### config.mk
export PLATFORM = ihp-sg13g2
export DESIGN_NAME = key_hex_counter
export DESIGN_NICKNAME = d
export VERILOG_FILES = /design/src/rtl/key_hex_counter.sv
export SDC_FILE = /design/constraint.sdc
export NUM_CORES = 1
export LEC_CHECK = 0
export ABC_AREA = 1
export BUFFER_PORTS_ARGS = -buffer_cell sg13g2_buf_2
export CAP_MARGIN = 5
export CORE_MARGIN = 22
export CORE_UTILIZATION = 66
export CTS_BUF_LIST = sg13g2_buf_8
export CTS_CLUSTER_DIAMETER = 200
export DETAILED_ROUTE_END_ITERATION = 7
export HOLD_SLACK_MARGIN = 0.08
export PLACE_DENSITY = 0.91
export SYNTH_ARGS = -nofsm -noshare
export SYNTH_HDL_FRONTEND = slang
export SYNTH_HIERARCHICAL = 1
export SYNTH_SLANG_ARGS = --single-unit
export TNS_END_PERCENT = 20
### constraint.sdc
create_clock -name clk -period 2.4 [get_ports clk]
set_input_delay 0.36 -clock clk [delete_from_list [all_inputs] [get_ports clk]]
set_output_delay 0.36 -clock clk [all_outputs]
set_load 0.1 [all_outputs]
### src/rtl/key_hex_counter.sv
// rtl/key_hex_counter.sv - debounced three-key 4-bit hex counter with load and wrap flag

module key_press #(
    parameter int DEB_CYCLES = 1000000
) (
    input  logic clk,
    input  logic rst_n,
    input  logic key_n,
    output logic press
);

    localparam int            CW   = $clog2(DEB_CYCLES + 1);
    localparam logic [CW-1:0] LAST = CW'(DEB_CYCLES - 1);

    logic          sync1;
    logic          sync2;
    logic          stable;
    logic          stable_d;
    logic [CW-1:0] deb_cnt;

    // Two-flop synchronizer; idle (released) level is 1
    always_ff @(posedge clk or negedge rst_n) begin
        if (!rst_n) begin
            sync1 <= 1'b1;
            sync2 <= 1'b1;
        end else begin
            sync1 <= key_n;
            sync2 <= sync1;
        end
    end

    // Accept a level change only after DEB_CYCLES consecutive differing samples
    always_ff @(posedge clk or negedge rst_n) begin
        if (!rst_n) begin
            stable  <= 1'b1;
            deb_cnt <= '0;
        end else if (sync2 == stable) begin
            deb_cnt <= '0;
        end else if (deb_cnt == LAST) begin
            stable  <= sync2;
            deb_cnt <= '0;
        end else begin
            deb_cnt <= deb_cnt + CW'(1);
        end
    end

    // One-cycle pulse on the accepted 1->0 transition only
    always_ff @(posedge clk or negedge rst_n) begin
        if (!rst_n) begin
            stable_d <= 1'b1;
            press    <= 1'b0;
        end else begin
            stable_d <= stable;
            press    <= stable_d & ~stable;
        end
    end

endmodule

module key_hex_counter #(
    parameter int         DEB_CYCLES = 1000000,
    parameter logic [3:0] INIT       = 4'h0
) (
    input  logic       clk,
    input  logic       rst_n,
    input  logic       key_up_n,
    input  logic       key_dn_n,
    input  logic       key_ld_n,
    input  logic [3:0] sw,
    output logic [3:0] cnt,
    output logic       wrap,
    output logic       evt
);

    logic up_press;
    logic dn_press;
    logic ld_press;

    key_press #(.DEB_CYCLES(DEB_CYCLES)) u_up (
        .clk   (clk),
        .rst_n (rst_n),
        .key_n (key_up_n),
        .press (up_press)
    );

    key_press #(.DEB_CYCLES(DEB_CYCLES)) u_dn (
        .clk   (clk),
        .rst_n (rst_n),
        .key_n (key_dn_n),
        .press (dn_press)
    );

    key_press #(.DEB_CYCLES(DEB_CYCLES)) u_ld (
        .clk   (clk),
        .rst_n (rst_n),
        .key_n (key_ld_n),
        .press (ld_press)
    );

    // Count update: load beats everything, up+down together cancel, flags pulse for one cycle
    always_ff @(posedge clk or negedge rst_n) begin
        if (!rst_n) begin
            cnt  <= INIT;
            wrap <= 1'b0;
            evt  <= 1'b0;
        end else begin
            wrap <= 1'b0;
            evt  <= 1'b0;
            if (ld_press) begin
                cnt <= sw;
                evt <= 1'b1;
            end else if (up_press && dn_press) begin
                cnt <= cnt;
            end else if (up_press) begin
                cnt  <= cnt + 4'h1;
                wrap <= (cnt == 4'hF);
                evt  <= 1'b1;
            end else if (dn_press) begin
                cnt  <= cnt - 4'h1;
                wrap <= (cnt == 4'h0);
                evt  <= 1'b1;
            end
        end
    end

endmodule

==> summary.md, run 1 <==
| Metric | Value |
|---|---|
| Worst r2r path cells | 11 |
| # clock sinks | 81 |
| Antenna Violating Nets Remaining | 0 |
| GPL Wtd Cong | 0.509 |
| Synth unique cells | 27 |
| Core area | 9860 um2 |
| Initial antenna violation count | 0 |
| Crit path kind | reg2reg |
| Endpoint class of the critical path | flop |
| IO buf count | 14 |
| Inserted Diodes | 0 |
| RSZ-0062 raised after global routing | no |
| CP required | 2510 ps |
| Post-CTS Setup Inserts | 0 |
| Final Hold Violating Endpoints | 0 |
| Initial core utilization | 0.677 |
| Post-synthesis register bit count | 81 |
| Final worst path period share | 0.783 |
| Maximum buffer depth of the clock tree | 2 |
| Tapcells | 0 |
| Residual DRC | 0 |
| Total routed wirelength | 9550 um |
| Syn_nets | 399 |
| Final-stage net count | 444 |
| Clock Tree Root | buf_8 |
| Top_reg_cell synth | dfrbpq_1 |
| Hold Crit Depth | 0 |
| Full die area | 20900 um2 |
| Row count | 26 |
| Max-fanout violation count | 1 |
| Post-CTS sizing | 0 |
| Crit path DAT | 1990 ps |
| Setup violators final | 0 |
| WL per Instance | 21.3 um |
| Seq/Total Area, Yosys | 0.595 |
| P&R area growth vs syn | 9.90% |
| Worst IR Drop VDD | 2.38 mV |
| Chip height | 145 um |
| CTS tree | built |
| Mapped Cells | 390 |
| First-pass DRT Iterations | 4 |
| Syn Std Cell Area | 6670 um2 |
| Tmin final | 1880 ps |
| Critical Path Start Type | flop |
| Overflow left after global routing | 0 |
| Initial DRC Count | 201 |
| Layout Skew | 3.36 ps |
| Slew headroom | 0.911 |
| CTS Hold Bufs | 0 |
| Fmax | 532 MHz |
| Die W | 145 um |
| PD cells | 378 nW/um2 |
| Vias | 2752 |
| Final number of max-transition violations | 0 |
| Hold Crit Class | reg2reg |
| Synth warn | 6 |
| Clk slew on worst S/H paths | 30 ps |
| Layout cell share with drive strength beyond 1 | 0.150 |
| Dpl hpwl | 6870 um |
| Worst-Margin Slew | 224 ps |
| Worst hold margin | 199 ps |
| Total Routing Usage GR | 0.0652 |
| MaxCap Viol Count | 0 |
| Failing checks | max-fanout violations |
| Synth Area per Inst | 17.1 um2 |
| Clock insertion delay at the later pin of the skew report | 220 ps |
| H-tree levels | 4 |
| # IOs | 15 |
| Status | complete, but fails checks |
| Largest net degree at the start of global routing | 17 |
| Number of global-route vias before repair | 2704 |
| Worst-path fanout max | 4 |
| TritonCTS buffer count | 17 |
| First-pass GRT wire length | 15900 um |
| Vias/cell | 6.14 |
| Setup TNS | 0 ps |
| Leakage power | 207 nW |
## worst max-delay path: stages, from the launching register on
cell and delay (ps):
dfrbpq_1 220, nand2_2 90, nor3_2 130, nand4_1 200, nor3_2 170, nand3_1 180
nor3_2 170, nand3_1 210, nor3_2 170, nand3_1 110, nand2_1 70, nor2b_2 40
## final timing paths
path                                 startpoint               end  slack, ps
max in group asynchronous                 rst_n  u_up/deb_cnt[10]       1340
min in group asynchronous                 rst_n  u_dn/deb_cnt[12]        350
worst max register to register  u_dn/deb_cnt[0]  u_dn/deb_cnt[19]        520
worst max-delay path            u_dn/deb_cnt[0]  u_dn/deb_cnt[19]        520
worst min-delay path                 u_ld/sync1        u_ld/sync2        200
worst min register to register       u_ld/sync1        u_ld/sync2        200
## cell usage after synthesis (2+ instances only)
| master | count | area, um2 |
|---|---|---|
| xor2_1 | 4 | 58.1 |
| inv_1 | 59 | 321 |
| a21o_1 | 2 | 25.4 |
| nor3_2 | 12 | 196 |
| and2_1 | 3 | 27.2 |
| and4_1 | 3 | 43.5 |
| nor4_1 | 6 | 65.3 |
| nand4_1 | 7 | 76.2 |
| inv_2 | 2 | 14.5 |
| nand2_1 | 34 | 247 |
| nor2b_1 | 7 | 63.5 |
| nand3_1 | 12 | 109 |
| dfrbpq_1 | 81 | 3970 |
| nor3_1 | 50 | 454 |
| nor2b_2 | 3 | 38.1 |
| nand2b_2 | 4 | 58.1 |
| mux2_1 | 3 | 54.4 |
| nand2_2 | 9 | 98.0 |
| o21ai_1 | 12 | 109 |
| nor2_2 | 4 | 43.5 |
| xnor2_1 | 3 | 43.5 |
| nor2_1 | 63 | 457 |
| buf_1 | 3 | 21.8 |
## layer usage
layer   up-vias  routed length, um  GRT usage
Metal2     1246               5440      0.177
Metal1     1433                  -          -
Metal5        -                  0          0
Metal4        0                367   0.000660
Metal3       73               3740     0.0933
## sequential cells by signal, indices dropped and copies added, names as in the netlist, 4 cells and up
name          count
u_dn/deb_cnt     20
u_up/deb_cnt     20
u_ld/deb_cnt     20
cnt               4
## layout by cell type (no fill, tap or decap)
cell type / Yosys / final
a21o_1: 2 / 2
dfrbpq_1: 81 / 81
buf_8: 0 / 17
nand4_1: 7 / 7
nand2_2: 9 / 9
nand3_1: 12 / 12
nor2_1: 63 / 63
buf_2: 0 / 15
o21ai_1: 12 / 12
nor3_1: 50 / 50
nor4_1: 6 / 6
a22oi_1: 1 / 1
a21oi_1: 1 / 1
and4_1: 3 / 3
nor3_2: 12 / 12
nor2b_1: 7 / 7
a21oi_2: 1 / 1
inv_1: 59 / 74
inv_2: 2 / 2
mux2_1: 3 / 3
nand2b_2: 4 / 4
xor2_1: 4 / 4
nor2b_2: 3 / 3
nand2_1: 34 / 34
nor2_2: 4 / 4
buf_1: 3 / 15
and2_1: 3 / 3
xnor2_1: 3 / 3
## cell families (layout without fill, tap and decap cells)
logic type / count (synthesis) / count (layout) / share of synthesized area
simple gates: 217 / 217 / 0.296
flops: 81 / 81 / 0.595
buf+inv: 65 / 123 / 0.0604
compound gates: 17 / 17 / 0.0253
xor+xnor: 7 / 7 / 0.0152
mux: 3 / 3 / 0.00816
## stage by stage
| step | utilization | worst slack [ps] | instance area [um2] | cells | total power, mW |
|---|---|---|---|---|---|
| 6_report | 0.744 | 521 | 7330 | 448 | 2.77 |
| 2_1_floorplan | - | 851 | 6670 | 390 | 1.87 |
| 3_3_place_gp | 0.695 | 708 | 6850 | 416 | 1.90 |
| 5_1_grt | 0.744 | 353 | 7330 | 448 | 2.84 |
| 4_1_cts | 0.744 | 540 | 7330 | 448 | 2.78 |
| 3_5_place_dp | 0.695 | 619 | 6850 | 416 | 1.90 |
## power breakdown
group          switching, mW  internal, mW
logic                 0.0356        0.0135
registers            0.00601          1.83
clock network          0.350         0.534
total                  0.392          2.38
## cell type report
cell class,count,area [um2]
clock buffer,17,401
clock inverter,15,81.6
fill,385,2530
inverter,61,336
multi-input combinational,244,2300
sequential,81,3970
timing repair buffer,30,245
Note: power is estimated with default switching activity, not from simulation.
==> inputs of run 2 (changes only) <==
--- a/config.mk
+++ b/config.mk
@@ -9,12 +9,12 @@
 export BUFFER_PORTS_ARGS = -buffer_cell sg13g2_buf_2
 export CAP_MARGIN = 5
 export CORE_MARGIN = 22
-export CORE_UTILIZATION = 66
+export CORE_UTILIZATION = 61
 export CTS_BUF_LIST = sg13g2_buf_8
 export CTS_CLUSTER_DIAMETER = 200
 export DETAILED_ROUTE_END_ITERATION = 7
 export HOLD_SLACK_MARGIN = 0.08
-export PLACE_DENSITY = 0.91
+export PLACE_DENSITY = 0.85
 export SYNTH_ARGS = -nofsm -noshare
 export SYNTH_HDL_FRONTEND = slang
 export SYNTH_HIERARCHICAL = 1
==> constraint.sdc (replaced) <==
create_clock -name clk -period 2 [get_ports clk]
set_input_delay 0.3 -clock clk [delete_from_list [all_inputs] [get_ports clk]]
set_output_delay 0.3 -clock clk [all_outputs]
set_load 0.1 [all_outputs]
==> run 2 against run 1 <==
The run still ends with max-fanout violations unresolved. Worst setup slack worse by 340 ps. Core utilization is 5.1 points lower. Largest power group unchanged. Combinational power is 19% higher. Sequential power is 20% higher. Power is 20% higher. Final cell count is 1.1% higher. Non-clock buffer count is 5 higher. Largest cell class unchanged. Count of clock-buffer cells in the layout stayed put. Maximum frequency is 3.4% higher. Hold slack worse by 17 ps.
==> summary.md, run 2 (synthesis results as in run 1) <==
| Metric | Value |
|---|---|
| Vias/cell | 6.17 (+0.48%) |
| Tmin final | 1820 ps (-61.5 ps) |
| WL per Instance | 19.9 um (-6.8%) |
| Most frequent cells in the layout | dfrbpq_1 (81), inv_1 (74), nor2_1 (63) |
| Endpoint class of the critical path | flop |
| Total routed wirelength | 9000 um (-5.7%) |
| PD cells | 452 nW/um2 (+20%) |
| Clock insertion delay at the later pin of the skew report | 220 ps (about the same) |
| Total power | 3.33 mW (+20%) |
| Clock Tree Root | buf_8 |
| Worst r2r path cells | 11 (unchanged) |
| Clock power share | 0.321 (+0.002) |
| Initial antenna violation count | 0 (unchanged) |
| Sw Ratio | 0.144 (+0.00194) |
| Full die area | 22100 um2 (+5.7%) |
| Reg2Reg Capture Point | u_ld/deb_cnt[19] |
| CP required | 2110 ps (-400 ps) |
| First-pass DRT Iterations | 4 (unchanged) |
| Post-route cell area | 7370 um2 (+0.49%) |
| Initial core utilization | 0.628 (-0.0491) |
| Clk slew on worst S/H paths | 30 ps (about the same) |
| Antenna Violating Nets Remaining | 0 (unchanged) |
| Post-CTS sizing | 0 (unchanged) |
| GPL Wtd Cong | 0.483 (-5.1%) |
| Leakage power | 251 nW (+21%) |
| Die W | 149 um (+2.8%) |
| Layout Skew | 4.80 ps (+1.43 ps) |
| Final worst path period share | 0.909 (+0.126) |
| Worst reg2reg setup slack | 180 ps (-340 ps) |
| Dpl hpwl | 6610 um (-3.8%) |
| Final number of max-transition violations | 0 (unchanged) |
| Residual DRC | 0 (unchanged) |
| WL Metal4 | 401 um (+9.3%) |
| Initial DRC Count | 161 (-20%) |
| Overflow left after global routing | 0 (unchanged) |
| Fmax | 550 MHz (+3.4%) |
| Failing checks | max-fanout violations |
| Worst-path fanout max | 4 (unchanged) |
| Row count | 27 (+3.8%) |
| Status | complete, but fails checks |
| Crit path DAT | 1920 ps (-70 ps) |
| Metal3 WL | 3840 um (+2.8%) |
| Hold endpoint | u_dn/sync1 |
| Hold Crit Depth | 2 (+2) |
| DR top layer | Metal4 |
| Reg2reg start | u_ld/deb_cnt[0] |
| Internal | 2.85 mW (+20%) |
| P&R area growth vs syn | 10.4% |
| Tapcells | 0 (unchanged) |
| Number of global-route vias before repair | 2691 (-0.48%) |
| Final-stage net count | 449 (+1.1%) |
| # clock sinks | 81 (unchanged) |
| Comb power frac | 0.018 (about the same) |
| CTS tree | built |
| H-tree levels | 4 (unchanged) |
| Seq pwr share | 0.661 (-0.002) |
| Post-CTS Setup Inserts | 0 (unchanged) |
| Core area | 10600 um2 (+7.8%) |
| First-pass GRT wire length | 15200 um (-4.1%) |
| Max-fanout violation count | 1 (unchanged) |
| CTS Hold Bufs | 0 (unchanged) |
| Wl on Metal2 | 4750 um (-13%) |
| Min-delay src | key_dn_n |
| MaxCap Viol Count | 0 (unchanged) |
| Placed cell areas | 6860 um2 (+0.11%) |
| Switching component of the power | 0.478 mW (+22%) |
| Worst-Margin Slew | 223 ps (-0.618 ps) |
| Setup violators final | 0 (unchanged) |
| Commonest non-fill, non-tap cell in the layout | dfrbpq_1 |
| Final Hold Violating Endpoints | 0 (unchanged) |
| Critical Path Start Type | flop |
| Inserted Diodes | 0 (unchanged) |
| TritonCTS buffer count | 17 (unchanged) |
| Worst hold margin | 182 ps (-17.0 ps) |
| Vias | 2796 (+1.6%) |
| Hold Crit Class | in2reg |
| Worst IR Drop VDD | 6.99 mV (+190%) |
| Crit path kind | reg2reg |
| IO buf count | 14 (unchanged) |
| Largest net degree at the start of global routing | 17 (unchanged) |
| Chip height | 149 um (+2.8%) |
| Total Routing Usage GR | 0.0597 (-0.00548) |
| Layout cell share with drive strength beyond 1 | 0.148 (-0.00165) |
| Maximum buffer depth of the clock tree | 2 (unchanged) |
| Slew headroom | 0.911 (about the same) |
| Biggest registers after layout | u_dn/deb_cnt x20, u_ld/deb_cnt x20, u_up/deb_cnt x20 |
| # IOs | 15 (unchanged) |
-- run 2: worst max path at each step --
stage | start | end | slack (ps) | cells past startpoint
2_1_floorplan | u_dn/deb_cnt[0] | u_dn/deb_cnt[19] | 450 | 11
3_3_place_gp | u_ld/deb_cnt[0] | u_ld/deb_cnt[19] | 280 | 11
3_5_place_dp | u_ld/deb_cnt[0] | u_ld/deb_cnt[19] | 200 | 11
4_1_cts | u_ld/deb_cnt[0] | u_ld/deb_cnt[19] | 190 | 11
5_1_grt | u_ld/deb_cnt[0] | u_ld/deb_cnt[19] | -2 | 11
6_report | u_ld/deb_cnt[0] | u_ld/deb_cnt[19] | 180 | 11
-- run 2: area by class of cell --
cell class                 instances  area (um2)
multi-input combinational        244        2300
clock inverter                    15        81.6
clock buffer                      17         401
sequential                        81        3970
fill                             457        3260
timing repair buffer              35         281
inverter                          61         336
-- run 2: routing by layer --
metal / vias to the layer above / global-route usage
Metal3: 95 / 0.0917
Metal4: 0 / 0
Metal2: 1259 / 0.155
Metal5: - / 0
Metal1: 1442 / -
-- run 2: worst max-delay path, cell delays in order, from the launching register on --
cell	delay (ps)
dfrbpq_1	200
nand2_2	70
nor3_2	130
nand4_1	200
nor3_2	160
nand3_1	190
nor3_2	160
nand3_1	210
nor3_2	170
nand2_2	90
nand2b_2	40
nor2b_2	90
-- run 2: metrics by stage --
stage                      util  cells  TNS (ps)  setup WS (ps)
final                     0.693    453         0            183
after global routing      0.693    453     -2.04          -2.04
after CTS                 0.690    449         0            195
after detailed placement  0.645    417         0            203
after global placement    0.645    417         0            279
after floorplan               -    390         0            451
-- run 2: power groups by stage --
stage / Sequential, mW / Clock [mW] / Combinational (mW)
final: 2.20 / 1.07 / 0.0585
after global routing: 2.20 / 1.15 / 0.0660
after CTS: 2.20 / 1.09 / 0.0594
after detailed placement: 2.22 / 0 / 0.0589
after global placement: 2.22 / 0 / 0.0569
after floorplan: 2.22 / 0 / 0.0216
